Note: the PDK is modified. The flow below ran on IHP SG13G2 with a modified .lib file, in which the cells' delays, pin capacitances and power were randomly rescaled. The results are therefore not those of the original IHP SG13G2. The other PDK files (.lef, .gds, wire RC) are unchanged.

===== config.mk =====
export PLATFORM = ihp-sg13g2
export DESIGN_NAME = instr_sequencer
export DESIGN_NICKNAME = d
export VERILOG_FILES = /design/src/rtl/instr_sequencer_pkg.sv /design/src/rtl/instr_sequencer_store.sv /design/src/rtl/instr_sequencer.sv
export SDC_FILE = /design/constraint.sdc
export NUM_CORES = 1
export LEC_CHECK = 0
export BUFFER_PORTS_ARGS = -buffer_cell sg13g2_buf_2
export CORE_ASPECT_RATIO = 0.5
export CORE_MARGIN = 30
export CORE_UTILIZATION = 56
export DETAILED_ROUTE_END_ITERATION = 8
export LIB_FILES = /design/modified/sg13g2_stdcell_typ_1p20V_25C.lib
export PLACE_DENSITY = 0.76
export SYNTH_ARGS = -nofsm -noshare
export SYNTH_HDL_FRONTEND = slang
export SYNTH_HIERARCHICAL = 1
export SYNTH_SLANG_ARGS = --single-unit

===== constraint.sdc =====
create_clock -name clk -period 2.37 [get_ports clk]
set_input_delay 0.1185 -clock clk [delete_from_list [all_inputs] [get_ports clk]]
set_output_delay 0.1185 -clock clk [all_outputs]
set_load 0.1 [all_outputs]

===== src/rtl/instr_sequencer_pkg.sv =====
// Shared definitions for the program sequencer and the processor control FSM:
// field widths, opcode constants and the sequencer state encoding.
package instr_sequencer_pkg;

    localparam int FUNC_W  = 4;
    localparam int DATA_W  = 3;
    localparam int INSTR_W = FUNC_W + 2 * DATA_W;

    localparam logic [FUNC_W-1:0] OP_HALT = 4'b0000;
    localparam logic [FUNC_W-1:0] OP_LOAD = 4'b0001;
    localparam logic [FUNC_W-1:0] OP_MOVE = 4'b0010;
    localparam logic [FUNC_W-1:0] OP_ADD  = 4'b0011;

    typedef enum logic [2:0] {
        ST_IDLE  = 3'd0,
        ST_FETCH = 3'd1,
        ST_ISSUE = 3'd2,
        ST_WAIT  = 3'd3,
        ST_HALT  = 3'd4
    } seq_state_e;

    // Opcode field of a packed {func, input1, input2} word.
    function automatic logic [FUNC_W-1:0] instr_func(input logic [INSTR_W-1:0] w);
        return w[INSTR_W-1 -: FUNC_W];
    endfunction

endpackage


===== src/rtl/instr_sequencer_store.sv =====
// Instruction register file: one synchronous write port and one registered
// read port. The array itself is not reset, so contents survive rst_n.
module instr_store #(
    parameter int DEPTH = 8,
    parameter int W     = 10,
    parameter int AW    = $clog2(DEPTH)
) (
    input  logic          clk,
    input  logic          rst_n,
    input  logic          we_i,
    input  logic [AW-1:0] wr_addr_i,
    input  logic [W-1:0]  wr_data_i,
    input  logic [AW-1:0] rd_addr_i,
    output logic [W-1:0]  rd_data_o
);

    logic [W-1:0] mem_q [DEPTH];
    logic [W-1:0] rd_data_q;

    // Storage array write port
    always_ff @(posedge clk) begin
        if (we_i) begin
            mem_q[wr_addr_i] <= wr_data_i;
        end
    end

    // Registered read; a same-edge write to the same slot returns the old word
    always_ff @(posedge clk or negedge rst_n) begin
        if (!rst_n) begin
            rd_data_q <= {W{1'b0}};
        end else begin
            rd_data_q <= mem_q[rd_addr_i];
        end
    end

    assign rd_data_o = rd_data_q;

endmodule


===== src/rtl/instr_sequencer.sv =====
// Program sequencer: steps a pc through the instruction store and hands one
// {func, input1, input2} word at a time to the control FSM, waiting for done.
module instr_sequencer
    import instr_sequencer_pkg::*;
#(
    parameter int                DEPTH   = 8,
    parameter int                FUNC_W  = instr_sequencer_pkg::FUNC_W,
    parameter int                DATA_W  = instr_sequencer_pkg::DATA_W,
    parameter logic [FUNC_W-1:0] HALT_OP = OP_HALT,
    parameter int                AW      = $clog2(DEPTH),
    parameter int                IW      = FUNC_W + 2 * DATA_W
) (
    input  logic              clk,
    input  logic              rst_n,
    input  logic              load_en,
    input  logic [AW-1:0]     load_addr,
    input  logic [IW-1:0]     load_instr,
    input  logic              start,
    input  logic              done,
    output logic [FUNC_W-1:0] func,
    output logic [DATA_W-1:0] input1,
    output logic [DATA_W-1:0] input2,
    output logic              instr_valid,
    output logic              busy,
    output logic              halted,
    output logic [AW-1:0]     pc
);

    localparam logic [AW-1:0] PC_ZERO = {AW{1'b0}};
    localparam logic [AW-1:0] PC_LAST = AW'(DEPTH - 1);
    localparam logic [AW-1:0] PC_ONE  = AW'(1);

    seq_state_e        state_q, state_d;
    logic [AW-1:0]     pc_q, pc_d;
    logic [FUNC_W-1:0] func_q;
    logic [DATA_W-1:0] input1_q, input2_q;
    logic              instr_valid_q, busy_q, halted_q;
    logic              load_out_s;
    logic              store_we_s;
    logic [IW-1:0]     rd_data_s;

    assign store_we_s = load_en && ((state_q == ST_IDLE) || (state_q == ST_HALT));

    // The read address follows pc_d so the word for pc is ready during FETCH.
    instr_store #(
        .DEPTH (DEPTH),
        .W     (IW),
        .AW    (AW)
    ) u_store (
        .clk       (clk),
        .rst_n     (rst_n),
        .we_i      (store_we_s),
        .wr_addr_i (load_addr),
        .wr_data_i (load_instr),
        .rd_addr_i (pc_d),
        .rd_data_o (rd_data_s)
    );

    // Next-state, next-pc and output-load decision
    always_comb begin
        state_d    = state_q;
        pc_d       = pc_q;
        load_out_s = 1'b0;
        case (state_q)
            ST_IDLE, ST_HALT: begin
                if (start) begin
                    state_d = ST_FETCH;
                    pc_d    = PC_ZERO;
                end else begin
                    state_d = state_q;
                end
            end
            ST_FETCH: begin
                if (rd_data_s[IW-1 -: FUNC_W] == HALT_OP) begin
                    state_d = ST_HALT;
                end else begin
                    state_d    = ST_ISSUE;
                    load_out_s = 1'b1;
                end
            end
            ST_ISSUE, ST_WAIT: begin
                if (!done) begin
                    state_d = ST_WAIT;
                end else if (pc_q == PC_LAST) begin
                    state_d = ST_HALT;
                end else begin
                    state_d = ST_FETCH;
                    pc_d    = pc_q + PC_ONE;
                end
            end
            default: begin
                state_d = ST_IDLE;
                pc_d    = PC_ZERO;
            end
        endcase
    end

    // State, pc and registered outputs
    always_ff @(posedge clk or negedge rst_n) begin
        if (!rst_n) begin
            state_q       <= ST_IDLE;
            pc_q          <= PC_ZERO;
            func_q        <= {FUNC_W{1'b0}};
            input1_q      <= {DATA_W{1'b0}};
            input2_q      <= {DATA_W{1'b0}};
            instr_valid_q <= 1'b0;
            busy_q        <= 1'b0;
            halted_q      <= 1'b0;
        end else begin
            state_q <= state_d;
            pc_q    <= pc_d;
            if (load_out_s) begin
                func_q   <= rd_data_s[IW-1 -: FUNC_W];
                input1_q <= rd_data_s[2*DATA_W-1 -: DATA_W];
                input2_q <= rd_data_s[DATA_W-1:0];
            end
            instr_valid_q <= (state_d == ST_ISSUE);
            busy_q        <= (state_d == ST_FETCH) || (state_d == ST_ISSUE) ||
                             (state_d == ST_WAIT);
            halted_q      <= (state_d == ST_HALT);
        end
    end

    assign func        = func_q;
    assign input1      = input1_q;
    assign input2      = input2_q;
    assign instr_valid = instr_valid_q;
    assign busy        = busy_q;
    assign halted      = halted_q;
    assign pc          = pc_q;

endmodule


===== ihp-sg13g2_excerpts/config.mk =====
# Excerpt of ihp-sg13g2/config.mk
# A value set with ?= is a default, which the design's own settings replace.
export DONT_USE_CELLS += \
sg13g2_lgcp_1 \
sg13g2_sighold \
sg13g2_slgcp_1 \
sg13g2_dfrbp_2
export CORE_MARGIN ?= 17.5
export PLACE_DENSITY ?= 0.65
export MIN_ROUTING_LAYER    ?= Metal2
export MAX_ROUTING_LAYER    ?= Metal5

===== ihp-sg13g2_excerpts/tech.lef =====
# Excerpt of ihp-sg13g2/lef/sg13g2_tech.lef
LAYER Metal1
  TYPE ROUTING ;
  DIRECTION HORIZONTAL ;
  PITCH 0.42 ;
  WIDTH 0.16 ;
END Metal1
LAYER Metal2
  TYPE ROUTING ;
  DIRECTION VERTICAL ;
  PITCH 0.48 ;
  WIDTH 0.20 ;
END Metal2
LAYER Metal3
  TYPE ROUTING ;
  DIRECTION HORIZONTAL ;
  PITCH 0.42 ;
  WIDTH 0.20 ;
END Metal3
LAYER Metal4
  TYPE ROUTING ;
  DIRECTION VERTICAL ;
  PITCH 0.48 ;
  WIDTH 0.20 ;
END Metal4
LAYER Metal5
  TYPE ROUTING ;
  DIRECTION HORIZONTAL ;
  PITCH 0.42 ;
  WIDTH 0.20 ;
END Metal5
# Excerpt of ihp-sg13g2/lef/sg13g2_stdcell.lef
SITE CoreSite
  CLASS CORE ;
  SIZE 0.48 BY 3.78 ;
END CoreSite

===== ihp-sg13g2_excerpts/setRC.tcl =====
# Excerpt of ihp-sg13g2/setRC.tcl
# kohm/um and pF/um, for estimates until the routed wires are extracted.
set_layer_rc -layer Metal2 -resistance 2.53519E-03 -capacitance 1.69121E-04
set_layer_rc -layer Metal3 -resistance 1.54329E-03 -capacitance 1.82832E-04
set_layer_rc -layer Metal4 -resistance 6.31424E-04 -capacitance 1.66454E-04
set_layer_rc -layer Metal5 -resistance 6.84051E-04 -capacitance 8.57431E-05
set_wire_rc -signal -resistance 2.07259E-03 -capacitance 1.73072E-04
set_wire_rc -clock -resistance 2.48603E-03 -capacitance 1.44812E-04

===== ihp-sg13g2_excerpts/modified/cells.lib =====
/* modified .lib (not the original values) */
/* An excerpt, not the whole library; the values are the modified ones that the flow read. It holds,
   for a selection of cell families, the type with the most instances after synthesis of run 1. It
   also covers part of the worst setup path after synthesis of run 1. Some of that path's arcs have
   their delay table, with only the index points near the path's slews and loads. Where several
   tables fit an arc's edges, the slowest sets its delay; tables that set no delay on this path are
   left out. The other tables are samples, cut to their first index points. Everything else is left
   out. */
/* /design/modified/sg13g2_stdcell_typ_1p20V_25C.lib (modified) */
library (sg13g2_stdcell_typ_1p20V_25C) {
  delay_model : table_lookup;
  capacitive_load_unit (1,pf);
  leakage_power_unit : "1pW";
  time_unit : "1ns";
  voltage_unit : "1V";
  nom_voltage : 1.2;
  power_lut_template (POWER_7x7ds1) {
    variable_1 : input_transition_time;
    variable_2 : total_output_net_capacitance;
  }
  lu_table_template (TIMING_DELAY_7x7ds1) {
    variable_1 : input_net_transition;
    variable_2 : total_output_net_capacitance;
  }
  power_lut_template (passive_POWER_7x1ds1) {
    variable_1 : input_transition_time;
  }
  cell (sg13g2_a21oi_1) {
    area : 9.072;
    cell_leakage_power : 70.9757;
    pin (Y) {
      direction : "output";
      function : "!((A1*A2)+B1)";
      timing () {
        related_pin : "A1";
        timing_sense : negative_unate;
        timing_type : combinational;
        cell_rise (TIMING_DELAY_7x7ds1) {
          index_1 ("0.0186, 0.0966");
          index_2 ("0.001, 0.0234");
          values ( \
            "0.0591069, 0.225166", \
            "0.0915362, 0.266064" \
          );
        }
      }
    }
    pin (A1) {
      direction : "input";
      capacitance : 0.00204947;
    }
    pin (A2) {
      direction : "input";
      capacitance : 0.00207365;
    }
    pin (B1) {
      direction : "input";
      capacitance : 0.00195724;
    }
  }
  cell (sg13g2_and2_1) {
    area : 9.072;
    cell_leakage_power : 56.4201;
    pin (X) {
      direction : "output";
      function : "(A*B)";
      timing () {
        related_pin : "A";
        timing_sense : positive_unate;
        timing_type : combinational;
        cell_rise (TIMING_DELAY_7x7ds1) {
          index_1 ("0.0186, 0.0966");
          index_2 ("0.001, 0.0234, 0.039");
          values ( \
            "0.0861867, 0.175607, 0.232421", \
            "0.128033, 0.218719, 0.275434" \
          );
        }
      }
    }
    pin (A) {
      direction : "input";
      capacitance : 0.00216118;
    }
    pin (B) {
      direction : "input";
      capacitance : 0.0021557;
    }
  }
  cell (sg13g2_buf_16) {
    area : 45.36;
    pin (X) {
      direction : "output";
      function : "A";
      timing () {
        related_pin : "A";
        timing_sense : positive_unate;
        timing_type : combinational;
        cell_fall (TIMING_DELAY_7x7ds1) {
          index_1 ("0.0186, 0.0966, 0.174, 0.3294");
          index_2 ("0.001, 0.3744");
          values ( \
            "0.0656478, 0.134742", \
            "0.104163, 0.174604", \
            "0.129736, 0.2023", \
            "0.166724, 0.244323" \
          );
        }
      }
    }
    pin (A) {
      direction : "input";
      capacitance : 0.0173909;
    }
  }
  cell (sg13g2_buf_4) {
    area : 14.5152;
    cell_leakage_power : 239.521;
    pin (X) {
      direction : "output";
      function : "A";
      internal_power () {
        related_pin : "A";
        rise_power (POWER_7x7ds1) {
          index_1 ("0.0186, 0.0966");
          index_2 ("0.001, 0.0936, 0.156");
          values ( \
            "0.0102249, 0.0112344, 0.0113148", \
            "0.0100751, 0.0107792, 0.0109531" \
          );
        }
      }
    }
    pin (A) {
      direction : "input";
      capacitance : 0.00377619;
    }
  }
  cell (sg13g2_dfrbpq_1) {
    area : 48.9888;
    cell_leakage_power : 209.312;
    pin (Q) {
      direction : "output";
      function : "IQ";
      timing () {
        related_pin : "CLK";
        timing_sense : non_unate;
        timing_type : rising_edge;
        cell_rise (TIMING_DELAY_7x7ds1) {
          index_1 ("0.0186, 0.0966");
          index_2 ("0.108, 0.18, 0.3");
          values ( \
            "0.793934, 1.1405, 1.71785", \
            "0.860025, 1.20681, 1.78529" \
          );
        }
      }
    }
    pin (CLK) {
      direction : "input";
      capacitance : 0.00221574;
      internal_power () {
        rise_power (passive_POWER_7x1ds1) {
          index_1 ("0.0186, 0.0966");
          values ( \
            "0.0058548, 0.00565007" \
          );
        }
      }
    }
    pin (D) {
      direction : "input";
      capacitance : 0.0011357;
    }
    pin (RESET_B) {
      direction : "input";
      capacitance : 0.00406933;
    }
    ff (IQ,IQN) {
      clear : "RESET_B'";
      clocked_on : "CLK";
      next_state : "D";
    }
  }
  cell (sg13g2_inv_1) {
    area : 5.4432;
    cell_leakage_power : 52.2927;
    pin (Y) {
      direction : "output";
      function : "!(A)";
      timing () {
        related_pin : "A";
        timing_sense : negative_unate;
        timing_type : combinational;
        cell_rise (TIMING_DELAY_7x7ds1) {
          index_1 ("0.0186, 0.0966");
          index_2 ("0.001, 0.0234, 0.039");
          values ( \
            "0.0337261, 0.139231, 0.210145", \
            "0.0653268, 0.208902, 0.282641" \
          );
        }
      }
    }
    pin (A) {
      direction : "input";
      capacitance : 0.00298215;
    }
  }
  cell (sg13g2_mux2_1) {
    area : 18.144;
    cell_leakage_power : 174.901;
    pin (X) {
      direction : "output";
      function : "(!S*A0)+(S*A1)";
      internal_power () {
        related_pin : "S";
        rise_power (POWER_7x7ds1) {
          index_1 ("0.0186, 0.0966");
          index_2 ("0.001, 0.0234");
          values ( \
            "0.00689835, 0.0071876", \
            "0.00682893, 0.00710351" \
          );
        }
      }
    }
    pin (A0) {
      direction : "input";
      capacitance : 0.00261372;
    }
    pin (A1) {
      direction : "input";
      capacitance : 0.00271153;
    }
    pin (S) {
      direction : "input";
      capacitance : 0.00474729;
    }
  }
  cell (sg13g2_mux4_1) {
    area : 38.1024;
    pin (X) {
      direction : "output";
      function : "(A0*(!S0*!S1))+(A1*(S0*!S1))+(A2*(!S0*S1))+(A3*(S0*S1))";
      timing () {
        related_pin : "S0";
        timing_sense : negative_unate;
        timing_type : combinational;
        when : "(A2 * !A3 * S1)";
        cell_rise (TIMING_DELAY_7x7ds1) {
          index_1 ("0.0186, 0.0966, 0.174");
          index_2 ("0.001, 0.0234");
          values ( \
            "0.247848, 0.361527", \
            "0.300443, 0.414581", \
            "0.335914, 0.44947" \
          );
        }
      }
    }
    pin (A0) {
      direction : "input";
      capacitance : 0.00261546;
    }
    pin (A1) {
      direction : "input";
      capacitance : 0.00259416;
    }
    pin (A2) {
      direction : "input";
      capacitance : 0.00261419;
    }
    pin (A3) {
      direction : "input";
      capacitance : 0.00267224;
    }
    pin (S0) {
      direction : "input";
      capacitance : 0.00775385;
    }
    pin (S1) {
      direction : "input";
      capacitance : 0.00471697;
    }
  }
  cell (sg13g2_nand2b_1) {
    area : 9.072;
    cell_leakage_power : 70.7399;
    pin (Y) {
      direction : "output";
      function : "!(!A_N*B)";
    }
    pin (A_N) {
      direction : "input";
      capacitance : 0.00213007;
    }
    pin (B) {
      direction : "input";
      capacitance : 0.0028741;
    }
  }
  cell (sg13g2_nand3_1) {
    area : 9.072;
    pin (Y) {
      direction : "output";
      function : "!(A*B*C)";
      timing () {
        related_pin : "A";
        timing_sense : negative_unate;
        timing_type : combinational;
        cell_fall (TIMING_DELAY_7x7ds1) {
          index_1 ("0.0966, 0.174");
          index_2 ("0.001, 0.0234, 0.039");
          values ( \
            "0.070809, 0.221423, 0.316887", \
            "0.0873459, 0.257376, 0.354729" \
          );
        }
      }
      timing () {
        related_pin : "B";
        timing_sense : negative_unate;
        timing_type : combinational;
        cell_rise (TIMING_DELAY_7x7ds1) {
          index_1 ("0.174, 0.3294, 0.6408");
          index_2 ("0.001, 0.0234, 0.039");
          values ( \
            "0.0735729, 0.174833, 0.224976", \
            "0.0937416, 0.230853, 0.293203", \
            "0.118601, 0.312419, 0.396264" \
          );
        }
      }
    }
    pin (A) {
      direction : "input";
      capacitance : 0.00273578;
    }
    pin (B) {
      direction : "input";
      capacitance : 0.00285902;
    }
    pin (C) {
      direction : "input";
      capacitance : 0.00283021;
    }
  }
  cell (sg13g2_nor2_1) {
    area : 7.2576;
    cell_leakage_power : 32.3402;
    pin (Y) {
      direction : "output";
      function : "!(A+B)";
    }
    pin (A) {
      direction : "input";
      capacitance : 0.00288865;
    }
    pin (B) {
      direction : "input";
      capacitance : 0.00277311;
    }
  }
  cell (sg13g2_nor2b_2) {
    area : 12.7008;
    pin (Y) {
      direction : "output";
      function : "!(A+!B_N)";
      timing () {
        related_pin : "A";
        timing_sense : negative_unate;
        timing_type : combinational;
        cell_fall (TIMING_DELAY_7x7ds1) {
          index_1 ("0.6408, 1.263, 2.5074");
          index_2 ("0.001, 0.0468");
          values ( \
            "0.10443, 0.382976", \
            "0.129899, 0.525", \
            "0.155465, 0.705921" \
          );
        }
      }
    }
    pin (A) {
      direction : "input";
      capacitance : 0.00538807;
    }
    pin (B_N) {
      direction : "input";
      capacitance : 0.00254645;
    }
  }
  cell (sg13g2_o21ai_1) {
    area : 9.072;
    cell_leakage_power : 51.9224;
    pin (Y) {
      direction : "output";
      function : "!((A1+A2)*B1)";
      timing () {
        related_pin : "A1";
        timing_sense : negative_unate;
        timing_type : combinational;
        cell_rise (TIMING_DELAY_7x7ds1) {
          index_1 ("0.0186, 0.0966, 0.174");
          index_2 ("0.001, 0.0234, 0.039");
          values ( \
            "0.0989254, 0.330968, 0.489856", \
            "0.141115, 0.378927, 0.538235", \
            "0.168548, 0.419972, 0.579863" \
          );
        }
      }
    }
    pin (A1) {
      direction : "input";
      capacitance : 0.0032704;
    }
    pin (A2) {
      direction : "input";
      capacitance : 0.00324038;
    }
    pin (B1) {
      direction : "input";
      capacitance : 0.00311334;
    }
  }
  cell (sg13g2_or2_1) {
    area : 9.072;
    cell_leakage_power : 71.2349;
    pin (X) {
      direction : "output";
      function : "(A+B)";
      timing () {
        related_pin : "A";
        timing_sense : positive_unate;
        timing_type : combinational;
        cell_rise (TIMING_DELAY_7x7ds1) {
          index_1 ("0.0186, 0.0966");
          index_2 ("0.001, 0.0234");
          values ( \
            "0.064258, 0.139469", \
            "0.106625, 0.182432" \
          );
        }
      }
    }
    pin (A) {
      direction : "input";
      capacitance : 0.00170344;
    }
    pin (B) {
      direction : "input";
      capacitance : 0.00158501;
    }
  }
  cell (sg13g2_tiehi) {
    area : 7.2576;
    cell_leakage_power : 29.033;
    pin (L_HI) {
      direction : "output";
      function : "1";
    }
  }
}

# results with the modified .lib
# Cells and area after synthesis of run 1, for the excerpt's cell types
synth_cell_usage:
  columns: ["cell_type", "count", "total_area_um2"]
  rows:
  - ["dfrbpq_1", 108, 5290.8]
  - ["mux2_1", 94, 1705.5]
  - ["mux4_1", 20, 762.0]
  - ["nand2b_1", 9, 81.6]
  - ["nand3_1", 9, 81.6]
  - ["nor2_1", 7, 50.8]
  - ["buf_4", 6, 87.1]
  - ["o21ai_1", 5, 45.4]
  - ["inv_1", 5, 27.2]
  - ["a21oi_1", 4, 36.3]
  - ["buf_16", 3, 136.1]
  - ["and2_1", 3, 27.2]
  - ["nor2b_2", 1, 12.7]
  - ["or2_1", 1, 9.1]
  - ["tiehi", 1, 7.3]
  - ["types not in the excerpt (11)", 23, 281.2]
  - ["total", 299, 8641.9]

# Cell delays on the worst setup path before layout of run 1
# Ideal clock, no wire load.
synth_path_start:
  kind: "register to register"
  launch_clock_arrival_ns: 0.0000
synth_arcs:
  columns: ["cell_type", "arc", "edge_in_out", "input_transition_ns", "output_load_pF", "arc_delay_ns"]
  rows:
  - ["dfrbpq_1", "CLK->Q", "rise->rise", 0.0000, 0.1195, 0.8337]
  - ["nor2b_2", "A->Y", "rise->fall", 0.8503, 0.0231, 0.2664]
  - ["nand3_1", "B->Y", "fall->rise", 0.2271, 0.0028, 0.0894]
  - ["nand3_1", "A->Y", "rise->fall", 0.1143, 0.0182, 0.1940]
  - ["buf_16", "A->X", "fall->fall", 0.1820, 0.0342, 0.1381]
  - ["buf_16", "A->X", "fall->fall", 0.0302, 0.0627, 0.0828]
  - ["mux4_1", "S0->X", "fall->rise", 0.0291, 0.0026, 0.2633]
  - ["mux2_1", "A0->X", "rise->rise", 0.0525, 0.0011, 0.1316]
synth_capture:
  arrival_ns: 1.9994
  required_time_ns: 2.1590
  setup_slack_ns: 0.1596

# results with the modified .lib
==> results.ini, run 1 <==
[clock_network]
cts_inserted_buffers=17
numClockSinks=108
h-tree-depth=4
clock_tree.buffer_depth=2
post_cts_resized=0
root_buffer=buf_8
cts_tree=done
cts_setup_buffers=0
clk_pin_slew_ns=0.03
cts_hold_buf=0
clk_latency_ns=0.31

[detailed_routing]
drt_pass1_iterations=4
drt_wl_total_um=13580
drtIter0Drc=143
antenna_left=0
via_per_inst=5.955
wire_per_inst_um=30.45
drc=0
vias=2656

[timing]
finalMaxSlewViolations=0
rsz0062_at_grt=no
hold_viol=0
holdWs_ns=0.09562
drv_fanout=1
relSlewSlack_pct=83.62
finalCritPeriodShare_pct=91.37
fmax_mhz=461.8
fin_setup_tns_ns=0
skew_ns=0.005247
setup_viol=0
worstMarginPinSlew_ns=0.4106
finalCriticalPeriod_ns=2.166

[worst_setup_path]
critPathKind=flop to flop
reg2reg_from=state_q[1]
worstPathMaxFanout=8
arrival_ns=2.27
rr_worst_depth=7
required_ns=2.48
reg2reg_slack_ns=0.20
endpoint=u_store/rd_data_o[4]
start_kind=flop
critPathCaptureType=flop
cp-startpoint=state_q[1]
worstReg2RegEnd=u_store/rd_data_o[4]

[place]
finalWeightedCongestion=0.4884
hpwl_um=10220
portBuffers=33

[finish]
antenna_cells=0
area_delta_synth_final_pct=18.39
drive_above_1_share_pct=13.90
nNetsFinal=462
fill_cells=635

[power_and_ir_drop]
vdd_drop_max_mv=5.268
swShare_pct=33.13
netSwitchingPower_w=0.001541
power_frac_clock_pct=22.7
power.leakage_nw=206.1
power.density_mw_per_mm2=454.5
p_comb_share_pct=28.7
p_int_w=0.003109
power_frac_seq_pct=48.6

[floorplan]
fp.dieH_um=147.8
die_w_um=235.7
num_rows=23
dieArea_mm2=0.03484
tap_cells=0
core_area_mm2=0.01523
io_pins=34
initial_core_util_pct=56.74

[flow_run]
maxCapViolCount=0

[grt]
grt_pass1_vias=2979
grt_overflow=0
grt_usage_pct=5.364
grt_antenna_before_repair=0
grt_first_pass_wirelength_um=20680
grt_max_degree=17

[outcome]
failed_checks=fanout limit
status=finished with violations

[synthesis]
syn_avg_cell_area_um2=28.90
synthCells=299
yosys_warnings=4
ys_seq_elements=108
yosys.cell_types.count=26
synth-seq-area-share_pct=61.22
synth.cell_area_mm2=0.008642

[hold_path]
min_path_type=primary input to async pin

power by group through the flow:
| stage | clock network (W) | logic (W) | registers, W |
|---|---|---|---|
| floorplan | 0 | 0.000746 | 0.00251 |
| global placement | 0 | 0.00130 | 0.00224 |
| detailed placement | 0 | 0.00134 | 0.00228 |
| CTS | 0.00108 | 0.00135 | 0.00227 |
| global route | 0.00114 | 0.00144 | 0.00232 |
| finish | 0.00106 | 0.00134 | 0.00226 |
layout by cell type, fill, tap and decap left out, drive strengths merged:
master / netlist / final
a21oi: 4 / 4
a22oi: 1 / 1
and2: 3 / 3
buf: 15 / 83
dfrbpq: 108 / 108
inv: 6 / 6
mux2: 97 / 97
mux4: 20 / 20
nand2: 5 / 5
nand2b: 9 / 9
nand3: 9 / 9
nand3b: 2 / 2
nand4: 2 / 2
nor2: 7 / 7
nor2b: 2 / 2
nor4: 2 / 2
o21ai: 5 / 5
or2: 1 / 1
tiehi: 1 / 80
per-stage QoR:
stage | power (W) | worst slack [ns] | util, % | cell area, µm² | std cells
finish | 0.004650 | 0.2045 | 67.17 | 10230 | 446
global route | 0.004905 | 0.06014 | 67.17 | 10230 | 446
CTS | 0.004694 | 0.2234 | 67.17 | 10230 | 446
detailed placement | 0.003612 | 0.2415 | 62.06 | 9453 | 425
global placement | 0.003545 | 0.3399 | 62.06 | 9453 | 425
floorplan | 0.003258 | 0.1596 | - | 9215 | 378
how the worst min path moves through the flow:
stage	slack, ns	end
floorplan	0.29	busy
global placement	0.40	state_q[2]
detailed placement	0.42	u_store/rd_data_o[2]
CTS	0.07	u_store/rd_data_o[2]
global route	0.06	u_store/rd_data_o[2]
finish	0.1	u_store/rd_data_o[2]
cells in the mapped netlist:
master    count  area (µm²)
buf_2         2       18.14
nand2b_1      9       81.65
buf_16        3       136.1
mux2_1       94        1706
nand3_1       9       81.65
mux2_2        3       59.88
nor2b_2       1       12.70
a22oi_1       1       10.85
nand2_1       5       36.29
nand3b_1      2       25.40
or2_1         1       9.072
dfrbpq_1    108        5291
inv_1         5       27.22
o21ai_1       5       45.36
buf_8         1       23.59
and2_1        3       27.22
a21oi_1       4       36.29
nor4_2        2       43.55
nor2_1        7       50.80
tiehi         1       7.258
mux4_1       20       762.0
nor2b_1       1       9.072
buf_4         6       87.09
buf_1         3       21.77
nand4_1       2       21.77
inv_4         1       10.89
state kept, by name, summed over array words and instances (netlist names):
name               count
u_store/mem_q         80
u_store/rd_data_o     10
func                   4
input1                 3
input2                 3
pc                     3
state_q                3
busy                   1
instr_valid            1
routing by layer:
layer   vias to the layer above  track usage (%)  wire (µm)
Metal5                        -                0          0
Metal3                       25            9.227       6117
Metal1                     1416                -          -
Metal4                        0                0         96
Metal2                     1215            12.57       7367
area by class of cell:
cell class	instances	area [µm²]	area share [%]
clock buffer	21	778.4	7.608
inverter	6	38.10	0.3724
multi-input combinational	169	3019	29.51
sequential	108	5291	51.71
tie	80	580.6	5.675
timing repair buffer	62	524.4	5.125
worst max-delay path, stage by stage (launching register included):
cell      delay, ns
dfrbpq_1       0.37
nor2b_2        0.23
buf_1          0.16
o21ai_1        0.11
a21oi_1        0.32
buf_1          0.31
mux4_1         0.28
mux2_1         0.17
cell families after synthesis:
group	synth area share, %
mux	29.25
flops	61.22
simple gates	4.619
buf+inv	3.758
compound gates	1.070
other cells	0.08398
No activity file was read; power rests on OpenSTA's default activity.
==> inputs of run 2 (changes only) <==
--- a/config.mk
+++ b/config.mk
@@ -9,6 +9,7 @@
 export CORE_ASPECT_RATIO = 0.5
 export CORE_MARGIN = 30
 export CORE_UTILIZATION = 56
+export CTS_BUF_LIST = sg13g2_buf_8
 export DETAILED_ROUTE_END_ITERATION = 8
 export LIB_FILES = /design/modified/sg13g2_stdcell_typ_1p20V_25C.lib
 export PLACE_DENSITY = 0.76
# results with the modified .lib
==> results.ini, run 2 (synthesis results as in run 1) <==
[timing]
fin_setup_tns_ns=0  ; unchanged
worstMarginPinSlew_ns=0.4123  ; +0.001638 ns
rsz0062_at_grt=no
finalCriticalPeriod_ns=2.151  ; -0.01472 ns
relSlewSlack_pct=83.56  ; about the same
fmax_mhz=464.9  ; +0.68%
finalMaxSlewViolations=0  ; unchanged
drv_fanout=1  ; unchanged
finalCritPeriodShare_pct=90.75  ; -0.62 points
hold_viol=0  ; unchanged
setup_viol=0  ; unchanged
skew_ns=0.004893  ; -0.0003542 ns

[finish]
layout_commonest_cell=dfrbpq_1
nNetsFinal=462  ; unchanged
drive_above_1_share_pct=13.90  ; unchanged
top_register=u_store/mem_q
stdcell_count=446  ; unchanged
area_delta_synth_final_pct=14.28
antenna_cells=0  ; unchanged
utilization_pct=64.84  ; -2.3 points
fill_cells=665  ; +4.7%
mostFrequentLayoutCells=108 x dfrbpq_1, 94 x mux2_1, 80 x tiehi
largest_reg_flops=80  ; unchanged

[worst_setup_path]
endpoint=u_store/rd_data_o[8]
reg2reg_slack_ns=0.22  ; about the same
rr_worst_depth=7  ; unchanged
cp-startpoint=state_q[1]
reg2reg_from=state_q[1]
worstPathMaxFanout=8  ; unchanged
arrival_ns=2.18  ; -0.09 ns
start_kind=flop
critPathKind=flop to flop
required_ns=2.40  ; -0.08 ns
critPathCaptureType=flop
worstReg2RegEnd=u_store/rd_data_o[8]

[clock_network]
clock_tree.buffer_depth=2  ; unchanged
clk_latency_ns=0.24  ; -0.07 ns
cts_hold_buf=0  ; unchanged
root_buffer=buf_8
numClockSinks=108  ; unchanged
cts_tree=done
cts_setup_buffers=0  ; unchanged
h-tree-depth=4  ; unchanged
post_cts_resized=0  ; unchanged
cts_inserted_buffers=17  ; unchanged
clk_pin_slew_ns=0.03  ; about the same

[hold_path]
min_path_type=primary input to async pin

[floorplan]
die_w_um=235.7  ; unchanged
dieArea_mm2=0.03484  ; unchanged
core_area_mm2=0.01523  ; unchanged
num_rows=23  ; unchanged
fp.dieH_um=147.8  ; unchanged
tap_cells=0  ; unchanged
initial_core_util_pct=56.74  ; unchanged
io_pins=34  ; unchanged

[detailed_routing]
antenna_left=0  ; unchanged
drc=0  ; unchanged
routed-wl-metal4_um=25  ; -74%
vias=2631  ; -0.94%
drt_wl_total_um=13310  ; -2.0%
wl_metal2_um=7174  ; -2.6%
drtIter0Drc=136  ; -4.9%
drt_pass1_iterations=4  ; unchanged
via_per_inst=5.899  ; -0.94%
wire_per_inst_um=29.84  ; -2.0%
wl_metal3_um=6109  ; -0.13%

[grt]
grt_max_degree=17  ; unchanged
grt_antenna_before_repair=0  ; unchanged
grt_pass1_vias=2983  ; +0.13%
grt_usage_pct=5.242  ; -0.12 points
grt_overflow=0  ; unchanged
grt_first_pass_wirelength_um=20420  ; -1.3%

[place]
hpwl_um=10220  ; unchanged
finalWeightedCongestion=0.4884  ; unchanged
dp_cells=425  ; unchanged
portBuffers=33  ; unchanged

[outcome]
failed_checks=fanout limit
status=finished with violations

[power_and_ir_drop]
power.density_mw_per_mm2=432.8  ; -4.8%
power.leakage_nw=208.8  ; +1.3%
vdd_drop_max_mv=3.148  ; -40%

[flow_run]
maxCapViolCount=0  ; unchanged

==> run 2: how the worst min path moves through the flow <==
stage | slack (ns) | endpoint | from | depth (start not counted)
3_5_place_dp | 0.42 | u_store/rd_data_o[2] | rst_n | 1
4_1_cts | 0.15 | u_store/rd_data_o[2] | rst_n | 1
5_1_grt | 0.14 | u_store/rd_data_o[2] | rst_n | 1
3_3_place_gp | 0.40 | state_q[2] | start | 3
2_1_floorplan | 0.29 | busy | rst_n | 0
6_report | 0.17 | u_store/rd_data_o[2] | rst_n | 1
==> run 2: metrics by stage <==
step | power (W) | area [µm²] | hold WS, ns | setup WS [ns]
floorplan | 0.003258 | 9215 | 0.2873 | 0.1596
global placement | 0.003545 | 9453 | 0.3976 | 0.3399
detailed placement | 0.003612 | 9453 | 0.4170 | 0.2415
CTS | 0.004310 | 9876 | 0.1507 | 0.2293
global route | 0.004522 | 9876 | 0.1448 | 0.06300
finish | 0.004274 | 9876 | 0.1685 | 0.2192
==> run 2: per-layer routing <==
layer   part of all wire, %  vias to the layer above  GRT usage (%)
Metal5                    0                        -              0
Metal4                 0.19                        0              0
Metal3                   46                       18          9.059
Metal2                   54                     1195          12.23
Metal1                    -                     1418              -
==> run 2: worst max-delay path, stage by stage (launching register included) <==
cell,delay (ns)
dfrbpq_1,0.37
nor2b_2,0.24
buf_1,0.16
o21ai_1,0.11
a21oi_1,0.31
buf_1,0.31
mux4_1,0.27
mux2_1,0.17
==> run 2: layout make-up <==
class / instances / area [µm²] / area share (%)
tie cells: 80 / 580.6 / 5.879
repair buffers: 62 / 524.4 / 5.310
multi-input cells: 169 / 3019 / 30.57
clock inverters: 4 / 21.77 / 0.2205
inverters: 6 / 38.10 / 0.3858
flip-flops and latches: 108 / 5291 / 53.57
clock buffers: 17 / 401.0 / 4.060
==> run 2: power breakdown <==
part | switching [W] | total, W | internal [W]
Sequential | 0.000311 | 0.00226 | 0.00195
Combinational | 0.000760 | 0.00133 | 0.000574
Clock | 0.000381 | 0.000682 | 0.000301
